**config.mk**
```make
export PLATFORM = ihp-sg13g2
export DESIGN_NAME = pipeline_hazard_ctrl
export DESIGN_NICKNAME = d
export VERILOG_FILES = /design/src/rtl/pipeline_hazard_ctrl.sv
export SDC_FILE = /design/constraint.sdc
export NUM_CORES = 1
export LEC_CHECK = 0
export BUFFER_PORTS_ARGS = -buffer_cell sg13g2_buf_1
export CORE_AREA = 20 20 83 86
export DETAILED_ROUTE_END_ITERATION = 16
export DIE_AREA = 0 0 103 106
export HOLD_SLACK_MARGIN = 0.03
export PLACE_DENSITY = 0.57
export SETUP_SLACK_MARGIN = 0.3
export SLEW_MARGIN = 0
export SYNTH_ARGS = -nofsm -noshare
export SYNTH_HDL_FRONTEND = slang
export SYNTH_SLANG_ARGS = --single-unit
```
**constraint.sdc**
```tcl
create_clock -name clk -period 1.1 [get_ports clk]
set_input_delay 0 -clock clk [delete_from_list [all_inputs] [get_ports clk]]
set_output_delay 0 -clock clk [all_outputs]
set_load 0.03 [all_outputs]
```
**src/rtl/pipeline_hazard_ctrl.sv**
```systemverilog
// Hazard/stall sequencer for the 16-bit 5-stage pipeline (RUN/STALL/WAIT/FAULT).
// Optional stall-cycle counter enabled by PIPELINE_HAZARD_CTRL_STALL_CNT_EN.
module pipeline_hazard_ctrl #(
    parameter int MEM_TIMEOUT = 16,
    parameter int CNT_W       = 8
) (
    input  logic       clk,
    input  logic       rst,
    input  logic [2:0] id_read1_addr,
    input  logic [2:0] id_read2_addr,
    input  logic       id_uses_rs2,
    input  logic       ex_mem_read,
    input  logic [2:0] ex_write_addr,
    input  logic       branch_taken,
    input  logic       mem_req,
    input  logic       mem_ready,
    output logic       pc_en,
    output logic       if_id_en,
    output logic       if_id_flush,
    output logic       id_ex_flush,
    output logic       ex_mem_en,
    output logic       mem_timeout,
    output logic [1:0] state_out
`ifdef PIPELINE_HAZARD_CTRL_STALL_CNT_EN
    ,
    output logic [CNT_W-1:0] stall_cycles
`endif
);

    typedef enum logic [1:0] {
        RUN   = 2'd0,
        STALL = 2'd1,
        WAIT  = 2'd2,
        FAULT = 2'd3
    } state_t;

    localparam logic [CNT_W-1:0] TO_LAST = CNT_W'(MEM_TIMEOUT - 1);
    localparam logic [CNT_W-1:0] CNT_MAX = '1;
    localparam logic [CNT_W-1:0] CNT_ONE = CNT_W'(1);

    state_t           r_state;
    state_t           w_next;
    logic [CNT_W-1:0] r_wait_cnt;
    logic [CNT_W-1:0] w_wait_next;
    logic             w_load_use;
    logic             w_mem_stall;
    logic             w_mem_done;

    assign w_load_use = ex_mem_read && (ex_write_addr != 3'd0) &&
                        ((ex_write_addr == id_read1_addr) ||
                         (id_uses_rs2 && (ex_write_addr == id_read2_addr)));
    assign w_mem_stall = mem_req && !mem_ready;
    assign w_mem_done  = mem_req && mem_ready;
    assign state_out   = r_state;

    always_comb begin
        pc_en       = 1'b0;
        if_id_en    = 1'b0;
        if_id_flush = 1'b0;
        id_ex_flush = 1'b0;
        ex_mem_en   = 1'b0;
        mem_timeout = 1'b0;
        w_next      = r_state;
        w_wait_next = r_wait_cnt;
        unique case (r_state)
            RUN, STALL: begin
                if (w_mem_stall) begin
                    w_next      = WAIT;
                    w_wait_next = CNT_ONE;
                end else if (branch_taken) begin
                    pc_en       = 1'b1;
                    if_id_en    = 1'b1;
                    if_id_flush = 1'b1;
                    id_ex_flush = 1'b1;
                    ex_mem_en   = 1'b1;
                    w_next      = RUN;
                end else if (w_load_use && r_state == RUN) begin
                    id_ex_flush = 1'b1;
                    ex_mem_en   = 1'b1;
                    w_next      = STALL;
                end else begin
                    pc_en     = 1'b1;
                    if_id_en  = 1'b1;
                    ex_mem_en = 1'b1;
                    w_next    = RUN;
                end
            end
            WAIT: begin
                // The completing cycle still freezes; advance resumes next cycle.
                if (w_mem_done) begin
                    w_next      = RUN;
                    w_wait_next = '0;
                end else if (r_wait_cnt == TO_LAST) begin
                    w_next = FAULT;
                end else if (r_wait_cnt != CNT_MAX) begin
                    w_wait_next = r_wait_cnt + CNT_ONE;
                end
            end
            FAULT: begin
                mem_timeout = 1'b1;
            end
        endcase
        if (!rst) begin
            pc_en       = 1'b0;
            if_id_en    = 1'b0;
            ex_mem_en   = 1'b0;
            if_id_flush = 1'b1;
            id_ex_flush = 1'b1;
            mem_timeout = 1'b0;
        end
    end

    always_ff @(posedge clk) begin
        if (!rst) begin
            r_state    <= RUN;
            r_wait_cnt <= '0;
        end else begin
            r_state    <= w_next;
            r_wait_cnt <= w_wait_next;
        end
    end

`ifdef PIPELINE_HAZARD_CTRL_STALL_CNT_EN
    logic [CNT_W-1:0] r_stall_cnt;

    always_ff @(posedge clk) begin
        if (!rst) begin
            r_stall_cnt <= '0;
        end else if (!pc_en && r_state != FAULT &&
                     r_stall_cnt != CNT_MAX) begin
            r_stall_cnt <= r_stall_cnt + CNT_ONE;
        end
    end

    assign stall_cycles = r_stall_cnt;
`endif

endmodule
```
Word-level counts from Yosys, hierarchy flattened
Cells that the tools add are included.
{"block": "classes", "n_addsub": 1, "eq_ne": 11, "mux": 30, "n_reduce_logical": 14}
{"operator": "$mux 8", "count": 4}
{"operator": "$mux 1", "count": 21}
{"operator": "$pmux 8 s2", "count": 1}
{"operator": "$ne 3x3->1 const B", "count": 3}
{"operator": "$add 8x1->8 const B", "count": 1}
{"operator": "$eq 8x4->1 const B", "count": 1}
{"operator": "$ne 8x8->1 const B", "count": 1}
{"operator": "$eq 3x3->1", "count": 2}
{"operator": "$logic_and 1x1->1", "count": 6}
{"operator": "$mux 2", "count": 3}
{"operator": "$eq 2x2->1 const B", "count": 2}
{"operator": "$pmux 2 s2", "count": 1}
{"operator": "$reduce_and 4->1", "count": 1}
{"operator": "$reduce_bool 3->1", "count": 1}
{"operator": "$eq 2x1->1 const B", "count": 1}
{"operator": "$logic_not 2->1", "count": 1}
{"operator": "$ne 2x2->1 const B", "count": 1}
{"operator": "$reduce_and 2->1", "count": 1}
{"operator": "$reduce_bool 2->1", "count": 1}
{"operator": "$reduce_or 2->1", "count": 1}
{"operator": "$logic_not 1->1", "count": 1}
{"operator": "$logic_or 1x1->1", "count": 1}
{"block": "word_totals", "register_bits": 10, "input_bits": 16, "word_cells": 58}

Logic depth before layout (Yosys ltp)
Gate-level depths: netlist of run 1.
{"block": "logic_depth", "word_depth": 10, "ltp_mapped": 7, "depth_no_buf": 5}

Worst setup path after synthesis of run 1
Ideal clock, no wire load.
{"block": "synth_timing", "kind": "register -> output", "startpoint": "reg r_state[1], in the netlist state_out[1]", "endpoint": "out pc_en", "arrival_ns": 1.144, "required_ns": 1.100, "setup_slack_ns": -0.044, "stages_incl_launch_ff": 6, "path_buffers": 2, "cell_sequence": "dfrbpq_1 buf_8 nor2b_1 and2_1 nor2b_1 buf_1"}
{"block": "synth_between", "elab_chain_cells": 7, "word_cells_on_any_way": 9, "cone_classes": "eq/ne (1); mux (5); reduce/logical (3)"}
{"element": "start: declaration", "line": "41", "text": "state_t r_state;"}
{"element": "start signal: assignment", "line": "118", "text": "r_state <= w_next;"}
{"element": "$logic_not 2->1"}
{"element": "$logic_and 1x1->1", "line": "77", "text": "end else if (w_load_use && r_state == RUN) begin"}
{"element": "$mux 1 (3 in a row)"}
{"element": "$mux 1 (*) (2 in a row)"}
{"element": "end: declaration", "line": "17", "text": "output logic pc_en,"}
Mark *: on every way between the ends. The rest lies on a longest branch, timed or not.

Worst setup path in the final report of run 1
{"block": "layout_timing", "startpoint": "reg r_state[1], in the netlist state_out[1]", "endpoint": "reg r_wait_cnt[6]"}
{"block": "layout_between", "elab_chain_cells": 4, "word_cells_on_any_way": 10, "cone_classes": "eq/ne (5); mux (1); reduce/logical (4)"}
{"element": "$eq 2x1->1 / $logic_not 2->1 (equally long branches)", "line": "65", "text": "unique case (r_state)"}
{"element": "$reduce_or 2->1", "line": "65"}
{"element": "$ne 2x2->1 (no source line) / $reduce_bool 2->1 (equally long branches)"}
{"element": "$reduce_and 4->1 (no source line)"}
{"element": "end signal: assignment", "line": "119", "text": "r_wait_cnt <= w_wait_next;"}
{"element": "end: declaration", "line": "43", "text": "logic [CNT_W-1:0] r_wait_cnt;"}
Several ways; a longest one is shown, not always the timed one.
A chain may end at the register's enable or synchronous reset.

==> impl_metrics.yaml, run 1 <==
run_status:
  run_status: "finished clean"
synthesis:
  compound_gate_fraction_of_synth_area: 0.2058
  synth_largest_type_area_fraction: 0.3562
  synth_comb_area_leader: "simple AND/OR/NAND/NOR gates"
  yosys.area_share.simple: 0.2797
  yosysWarnings: 1
  synth_cell_type_count: 27
  ys_ff_latch: 10
  syn_area_um2: 1375
  synthesis.instances: 99
  postSynthAreaPerCell_um2: 13.89
  ys_seq_area_frac: 0.3562
  synth_flop_cell: "sg13g2_dfrbpq_1"
  synthDominantAreaCellType: "sg13g2_dfrbpq_1"
  netlist_top_cells_area: "sg13g2_dfrbpq_1 36%, sg13g2_xnor2_1 7.4%, sg13g2_o21ai_1 6.6%, sg13g2_a21oi_1 5.3%, sg13g2_nand4_1 4.7%"
  synthXorXnorAreaFrac: 0.07388
  multiplexer_fraction_of_the_synthesized_cell_area: 0.01319
worst_hold_path:
  min_delay_path_depth: 4
  hold_path_startpoint: "branch_taken"
  worstHoldPathType: "input port to flop"
  min_to: "state_out[0]"
cells_and_area:
  diodes_inserted: 0
  drive_gt1_frac: 0.2500
  fin_util: 0.5423
  final_cell_count_no_fill: 164
  fill_cells: 229
  finalNetCount: 181
  most_common_cell_after_layout_fill_and_taps_aside: "sg13g2_buf_1"
  syn2layout_area_growth_pct: 48.81
  layout.cells.most_common_list: "43 x sg13g2_buf_1, 10 x sg13g2_o21ai_1, 10 x sg13g2_tiehi, 8 x sg13g2_buf_2, 8 x sg13g2_buf_8"
floorplan:
  well_tap_count: 0
  num_rows: 16
  placeableCoreArea_um2: 3774
  horizontal_extent_of_the_die_um: 103
  top_level_ports: 24
  floorplan.die.height_um: 106
  floorplan.initialDensity: 0.3644
  die_area_um2: 10920
setup_path:
  worst_ep_required_time_ns: 1.14
  path_cells: "buf_8 -> nor2b_2 -> a22oi_1 -> buf_1 -> buf_2 -> nand4_1 -> o21ai_1"
  arrival_ns: 1.06
  worst-path-buf-inv: 3
  critical_path.reg2reg.startpoint: "state_out[1]"
  critical_path_peak_fanout: 4
  r2r_slack_ns: 0.08
  critPathKind: "flop to flop"
  crit_slowest_cell: "sg13g2_dfrbpq_2"
  cp_top_family: "buffers and inverters"
  max_stage_delay_ns: 0.22
  ff2ff_path_depth: 7
  critical_register_to_register_path_endpoint: "r_wait_cnt[6]"
  crit_path_start_kind: "flop"
  cp-end-kind: "flop"
grt:
  grt.overflow.total: 0
  track_usage: 0.04123
  pin_count_of_the_biggest_net_entering_global_routing: 9
  first_global_vias: 798
  grt_antenna_before_repair: 0
  grt_pass1_wl_um: 4924
sta:
  drv_fanout: 0
  setup_repair_after_global_routing_missed_its_margin: "yes"
  timing.max_slew.rel_slack: 0.9236
  fin_crit_sh: 0.9298
  worst-slew-pin-transition_ns: 0.1917
  hold_viol_final: 0
  clock_skew_ns: 0.008435
  drv_slew: 0
  max_freq_mhz: 977.7
  final_layout_setup_total_negative_slack_ns: 0
  setup_violations: 0
  period_minus_slack_ns: 1.023
pwr:
  power_density_nw_per_um2: 404.9
  swShare: 0.2159
  power_frac_clock: 0.174
  power_leakage_nw: 119.4
  power.switching_mw: 0.1790
  share_seq_of_total_power: 0.606
  vdd_drop_max_v: 0.001903
  cell_internal_pwr_mw: 0.6497
  power.combinational.fraction: 0.220
clock_tree:
  cts_tree: "done"
  clock_tree.buffer_depth: 2
  cts-root-buf: "sg13g2_buf_2"
  htreeDepth: 1
  clkSlewWorstSetupHoldPaths_ns: 0.07
  postCtsHoldBufs: 0
  cts.sink_count: 10
  worstSkewPairLatency_ns: 0.17
  cts-buffers-inserted: 3
detailed_routing:
  post_drt_antenna_nets: 0
  wire_length_after_detailed_routing_um: 3508
  drc: 0
  drt_pass1_iterations: 4
  detail_route.iter0.violations: 58
  detail_route.wl_per_cell_um: 21.39
  drt-vias-per-instance: 5.628
  dr_total_vias: 923
placement:
  placed_cells: 135
  port-buffer-count: 23
  place.gp.congestion: 0.5934
  detailed_place_hpwl_um: 2384
run:
  maxCapViolations: 0
-- synth_stat cells (2+ instances only) --
master	n
sg13g2_nor2b_1	3
sg13g2_a221oi_1	2
sg13g2_a21oi_1	8
sg13g2_nand3_1	5
sg13g2_dfrbpq_1	10
sg13g2_nor2_1	7
sg13g2_and2_1	3
sg13g2_nor3_1	3
sg13g2_buf_1	2
sg13g2_nand4_1	6
sg13g2_a21o_1	4
sg13g2_inv_1	7
sg13g2_nand2_1	8
sg13g2_xnor2_1	7
sg13g2_o21ai_1	10
sg13g2_a21oi_2	2
sg13g2_nand2b_1	2
-- how the worst max path moves through the flow --
| stage | cells after the start | slack, ns | startpoint | endpoint |
|---|---|---|---|---|
| global route | 6 | 0.02 | state_out[1] | r_wait_cnt[4] |
| detailed placement | 5 | 0.07 | r_wait_cnt[6] | r_wait_cnt[4] |
| CTS | 6 | 0.14 | r_wait_cnt[2] | r_wait_cnt[2] |
| finish | 7 | 0.08 | state_out[1] | r_wait_cnt[6] |
| global placement | 5 | 0.05 | r_wait_cnt[6] | r_wait_cnt[4] |
| floorplan | 6 | 0.10 | state_out[1] | r_wait_cnt[4] |
-- registers in the layout, indices dropped and copies added, names as in the netlist --
register and count:
r_wait_cnt 8, state_out 2
-- cells by family (layout without fill, tap and decap cells) --
group / Yosys count / in the layout
muxes: 1 / 1
xor gates and xnor gates: 7 / 7
other: 1 / 10
and+or+nand+nor: 42 / 42
AOI/OAI and AO/OA: 27 / 27
buffers and inverters: 11 / 67
DFF: 10 / 10
-- power groups by stage --
stage | combinational [mW] | clock (mW) | sequential (mW)
after floorplan | 0.0808 | 0 | 0.514
after global placement | 0.119 | 0 | 0.511
after detailed placement | 0.122 | 0 | 0.511
after CTS | 0.153 | 0.152 | 0.501
after global routing | 0.195 | 0.164 | 0.501
final | 0.182 | 0.144 | 0.502
-- layout make-up --
| class | count | area [µm²] | area share |
|---|---|---|---|
| Inverter | 7 | 38.10 | 0.01862 |
| Clock buffer | 4 | 34.47 | 0.01684 |
| Sequential cell | 10 | 500.8 | 0.2447 |
| Timing Repair Buffer | 56 | 553.4 | 0.2704 |
| Multi-Input combinational cell | 77 | 847.3 | 0.4140 |
| Tie cell | 10 | 72.58 | 0.03546 |
-- per-stage QoR --
step	hold slack (ns)	total power, mW	cell area (µm²)	setup slack (ns)
after global placement	0.2628	0.6299	1635	0.05121
final	0.1610	0.8288	2047	0.07722
after CTS	0.1416	0.8057	1914	0.1399
after floorplan	0.1209	0.5944	1462	0.1034
after detailed placement	0.2704	0.6328	1635	0.06895
after global routing	0.1781	0.8601	2047	0.02423
-- metal layers --
metal	part of all wire	vias up	track usage	wire, µm
Metal2	0.56	419	0.1145	1949
Metal4	0.039	0	0	138
Metal3	0.40	28	0.05892	1420
Metal1	-	476	-	-
Metal5	0	-	0	0
-- worst min-delay path: stages --
cell            delay, ns
sg13g2_buf_1         0.09
sg13g2_nor2b_2       0.05
sg13g2_buf_1         0.07
sg13g2_a21o_1        0.10
-- repair_timing --
| action | 4_1_cts | 5_1_grt |
|---|---|---|
| gates cloned | 0 | 0 |
| setup endpoints to repair | 15 | 15 |
| resized for setup | 24 | 17 |
| pin swaps | 15 | 9 |
| setup buffers | 21 | 4 |
No activity file was read; power rests on OpenSTA's default activity.
==> run 2, diff against run 1 <==
==> constraint.sdc (replaced) <==
create_clock -name clk -period 0.98 [get_ports clk]
set_input_delay 0.098 -clock clk [delete_from_list [all_inputs] [get_ports clk]]
set_output_delay 0.098 -clock clk [all_outputs]
set_load 0.03 [all_outputs]
==> run 2 against run 1 <==
Effect of this change:
- maximum frequency decreased by 3.8%
- combinational power rose by 18%
- the run now ends with negative setup slack unresolved
- total power increased by 13%
- clock skew is 0.0025 ns lower
- non-clock buffer count up 11
- critical path depth is 2 higher
- critical endpoint is now state_out[0]
- register-to-register slack got worse by 0.16 ns
- wire length down 4.2%
==> impl_metrics.yaml, run 2 (synthesis gave the netlist of run 1 again) <==
floorplan:
  floorplan.die.height_um: 106
  placeableCoreArea_um2: 3774
  floorplan.initialDensity: 0.3644
  horizontal_extent_of_the_die_um: 103
  top_level_ports: 24
  num_rows: 16
  well_tap_count: 0
  die_area_um2: 10920
sta:
  drv_slew: 0
  final.setup.worst_slack_ns: -0.08361
  timing.max_slew.rel_slack: 0.9314
  hold_viol_final: 0
  period_minus_slack_ns: 1.064
  fin_crit_sh: 1.085
  holdWs_ns: 0.2301
  max_freq_mhz: 940.2
  setup_violations: 10
  drv_fanout: 0
  final_layout_setup_total_negative_slack_ns: -0.4049
  clock_skew_ns: 0.005915
  worst-slew-pin-transition_ns: 0.1719
  setup_repair_after_global_routing_missed_its_margin: "yes"
setup_path:
  cp-end-kind: "flop"
  max_stage_delay_ns: 0.20
  critical_path_peak_fanout: 2
  crit_slowest_cell: "sg13g2_dfrbpq_2"
  crit_path_frequent_cell: "sg13g2_buf_1"
  arrival_ns: 1.11
  r2r_slack_ns: -0.08
  critPathKind: "flop to flop"
  worst_ep_required_time_ns: 1.03
  crit_path_start_kind: "flop"
  path_cells: "buf_8 -> nor2_2 -> nand3_1 -> a21oi_2 -> nor2b_2 -> buf_1 -> buf_1 -> buf_1 -> a21o_1"
cells_and_area:
  drive_gt1_frac: 0.2800
  diodes_inserted: 0
  registers.top_by_ff_count: "r_wait_cnt"
  layout.cells.most_common_list: "49 x sg13g2_buf_1, 11 x sg13g2_buf_2, 10 x sg13g2_o21ai_1, 10 x sg13g2_tiehi, 9 x sg13g2_buf_8"
  number_of_flip_flops_under_the_largest_register_name: 8
  most_common_cell_after_layout_fill_and_taps_aside: "sg13g2_buf_1"
  finalNetCount: 192
  syn2layout_area_growth_pct: 58.44
pwr:
  power_density_nw_per_um2: 429.8
  vdd_drop_max_v: 0.004708
  power_mw: 0.9366
  power_leakage_nw: 111.5
clock_tree:
  cts-root-buf: "sg13g2_buf_2"
  worstSkewPairLatency_ns: 0.17
  cts_tree: "done"
  clkSlewWorstSetupHoldPaths_ns: 0.06
  postCtsHoldBufs: 0
  htreeDepth: 1
  clock_tree.buffer_depth: 2
  cts.sink_count: 10
  cts-buffers-inserted: 3
grt:
  grt_antenna_before_repair: 0
  track_usage: 0.04508
  grt_pass1_wl_um: 5407
  grt.overflow.total: 0
  pin_count_of_the_biggest_net_entering_global_routing: 7
  first_global_vias: 932
detailed_routing:
  drc: 0
  detail_route.iter0.violations: 49
  wire_length_after_detailed_routing_um: 3362
  detail_route.wl_per_cell_um: 19.21
  drt_pass1_iterations: 4
  drt-vias-per-instance: 5.480
  dr_total_vias: 959
  post_drt_antenna_nets: 0
placement:
  port-buffer-count: 23
  place.gp.congestion: 0.6032
  detailed_place_hpwl_um: 2405
run:
  maxCapViolations: 0
run_status:
  run_status: "finished, violations left"
  violated_checks: "negative setup slack"
worst_hold_path:
  worstHoldPathType: "input port to flop"
run 2: area by class of cell:
type	instances	area, µm²
Sequential cell	10	500.8
Inverter	7	38.10
Timing Repair Buffer	67	662.3
Tie cell	10	72.58
Multi-Input combinational cell	77	870.9
Clock buffer	4	34.47
Fill cell	221	1595
run 2: report_power, final:
part	switching [mW]	internal [mW]
sequential	0.00329	0.560
clock	0.0870	0.0723
combinational	0.109	0.105
run 2: through the flow:
stage | utilization | area [µm²] | setup slack (ns) | instances
after floorplan | - | 1486 | -0.01827 | 108
after global placement | 0.4572 | 1725 | 0.01579 | 146
after detailed placement | 0.4572 | 1725 | 0.008730 | 146
after CTS | 0.5519 | 2083 | -0.06385 | 172
after global routing | 0.5774 | 2179 | -0.1456 | 175
final | 0.5774 | 2179 | -0.08361 | 175
run 2: what timing repair did:
item	CTS	global route
endpoints found under the setup margin	16	17
gates resized for setup	33	16
pin swaps	16	6
setup buffers	22	3
cloned	0	0
run 2: per-layer routing:
layer | up-vias | global-route usage | routed length (µm)
Metal2 | 415 | 0.1149 | 1617
Metal4 | 0 | 0.003678 | 231
Metal3 | 46 | 0.06912 | 1513
Metal1 | 498 | - | -
Metal5 | - | 0 | 0
run 2: worst max-delay path: cells and delay by family, from the launching register on:
kind	cells	cell delay, ns
compound gates	2	0.18
simple gates	3	0.29
flops	1	0.20
buf+inv	4	0.28
run 2: path summary, 6_finish.rpt:
path                 startpoint             to  cells past startpoint
hold / removal          mem_req  r_wait_cnt[0]                      3
setup reg to reg   state_out[0]   state_out[0]                      9
setup / recovery   state_out[0]   state_out[0]                      9
hold reg to reg   r_wait_cnt[7]  r_wait_cnt[7]                      2
==> run 3, diff against run 2 <==
Settings changed: GPL_ROUTABILITY_DRIVEN set to 1, PLACE_DENSITY 0.57 to not set.
==> run 3 against run 2 <==
Effect of this change:
- the run still ends with negative setup slack unresolved
- sequential cell count is the same
- first-iteration DRC count rose to 2.5 times the previous value
- cell area increased by 2.9%
- largest cell class unchanged
- total power up 2.8%
- largest power group unchanged
- critical path type unchanged
==> impl_metrics.yaml, run 3 (synthesis gave the netlist of run 1 again) <==
detailed_routing:
  detail_route.iter0.violations: 123
  dr_total_vias: 973
  drt_pass1_iterations: 4
  drt-vias-per-instance: 5.690
  wire_length_after_detailed_routing_um: 4111
  post_drt_antenna_nets: 0
  detail_route.wl_per_cell_um: 24.04
  drc: 0
cells_and_area:
  drive_gt1_frac: 0.2749
  fin_util: 0.5942
  layout.cells.most_common_list: "43 x sg13g2_buf_1, 13 x sg13g2_buf_8, 10 x sg13g2_o21ai_1, 10 x sg13g2_tiehi, 9 x sg13g2_buf_2"
  most_common_cell_after_layout_fill_and_taps_aside: "sg13g2_buf_1"
  finalNetCount: 188
  registers.top_by_ff_count: "r_wait_cnt"
  diodes_inserted: 0
  syn2layout_area_growth_pct: 63.06
  fill_cells: 200
  number_of_flip_flops_under_the_largest_register_name: 8
clock_tree:
  clock_tree.buffer_depth: 2
  worstSkewPairLatency_ns: 0.16
  htreeDepth: 1
  postCtsHoldBufs: 0
  cts-buffers-inserted: 3
  cts-root-buf: "sg13g2_buf_2"
  cts.sink_count: 10
  cts_tree: "done"
  clkSlewWorstSetupHoldPaths_ns: 0.06
setup_path:
  path_cells: "buf_8 -> buf_8 -> o21ai_1 -> nand4_1 -> nand2_1 -> nor2_1"
  cp_top_family: "simple AND/OR/NAND/NOR gates"
  cp-end-kind: "flop"
  arrival_ns: 1.13
  critical_register_to_register_path_endpoint: "r_wait_cnt[5]"
  worst_ep_required_time_ns: 1.03
  endpoint: "r_wait_cnt[5]"
  critical_path_peak_fanout: 6
  worst-path-buf-inv: 2
  crit_path_start_kind: "flop"
  critPathKind: "flop to flop"
  critical_path.reg2reg.startpoint: "state_out[1]"
  ff2ff_path_depth: 6
  max_stage_delay_ns: 0.24
  worst-path-stages: 6
  crit_slowest_cell: "sg13g2_dfrbpq_2"
  crit_path_frequent_cell: "sg13g2_buf_8"
  worst_setup_path_startpoint: "state_out[1]"
  r2r_slack_ns: -0.1
run_status:
  violated_checks: "negative setup slack"
  run_status: "finished, violations left"
sta:
  setup_violations: 10
  fin_crit_sh: 1.098
  hold_viol_final: 0
  drv_fanout: 0
  timing.max_slew.rel_slack: 0.9079
  setup_repair_after_global_routing_missed_its_margin: "yes"
  max_freq_mhz: 929.4
  clock_skew_ns: 0.001879
  drv_slew: 0
  period_minus_slack_ns: 1.076
  worst-slew-pin-transition_ns: 0.2309
  final_layout_setup_total_negative_slack_ns: -0.5431
  final.setup.worst_slack_ns: -0.09602
worst_hold_path:
  min_delay_path_depth: 3
  worstHoldPathType: "input port to flop"
  hold_path_startpoint: "mem_req"
floorplan:
  num_rows: 16
  placeableCoreArea_um2: 3774
  well_tap_count: 0
  floorplan.die.height_um: 106
  die_area_um2: 10920
  floorplan.initialDensity: 0.3644
  top_level_ports: 24
  horizontal_extent_of_the_die_um: 103
grt:
  track_usage: 0.04528
  grt_antenna_before_repair: 0
  grt.overflow.total: 0
  first_global_vias: 885
  pin_count_of_the_biggest_net_entering_global_routing: 8
  grt_pass1_wl_um: 5335
placement:
  place.gp.congestion: 0.5835
  post-place-ws_ns: -0.01258
  port-buffer-count: 23
  detailed_place_hpwl_um: 2588
pwr:
  power_leakage_nw: 115.4
  vdd_drop_max_v: 0.002256
  power_density_nw_per_um2: 429.1
run:
  maxCapViolations: 0
run 3: cell types whose count changed in the layout (fill, tap and decap cells not counted), sizes merged:
cell and change:
buf -4
run 3: per-stage QoR:
step / power (mW) / hold WS [ns] / std cells / cell area (µm²)
3_3_place_gp: 0.7143 / 0.3029 / 143 / 1702
5_1_grt: 1.003 / 0.2194 / 171 / 2243
3_5_place_dp: 0.7183 / 0.3079 / 143 / 1702
4_1_cts: 0.9154 / 0.1886 / 156 / 1952
2_1_floorplan: 0.6748 / 0.2296 / 108 / 1486
6_report: 0.9624 / 0.2071 / 171 / 2243
run 3: repair_timing:
action | CTS | global route
gates resized for setup | 31 | 25
setup endpoints to repair | 16 | 18
pin swaps | 11 | 22
setup buffers | 9 | 15
run 3: worst min-delay path by stage:
stage	slack [ns]	end
CTS	0.19	r_wait_cnt[0]
global placement	0.30	r_wait_cnt[7]
floorplan	0.23	r_wait_cnt[4]
global route	0.22	r_wait_cnt[0]
finish	0.21	r_wait_cnt[0]
detailed placement	0.31	r_wait_cnt[7]
run 3: power by group:
part	total (mW)	switching, mW	internal (mW)
Clock	0.165	0.0928	0.0725
Sequential	0.565	0.00539	0.559
Combinational	0.232	0.114	0.118
run 3: worst reg2reg max path: cells and delay by family (launching register included):
kind / cells / stage delay [ns]
simple gates: 3 / 0.39
flops: 1 / 0.24
buf+inv: 2 / 0.17
compound gates: 1 / 0.17
run 3: area by class of cell:
class	instances	area (µm²)	area share
multi-input cells	77	838.3	0.3738
repair buffers	63	756.6	0.3374
flip-flops and latches	10	502.6	0.2241
tie cells	10	72.58	0.03236
inverters	7	38.10	0.01699
clock buffers	4	34.47	0.01537
run 3: layer usage:
metal / part of all wire / wire length [µm] / up-vias / global-route usage
Metal5: 0 / 0 / - / 0
Metal2: 0.56 / 2317 / 425 / 0.1278
Metal4: 0.074 / 305 / 0 / 0.0004598
Metal3: 0.36 / 1489 / 56 / 0.06287
Metal1: - / - / 492 / -
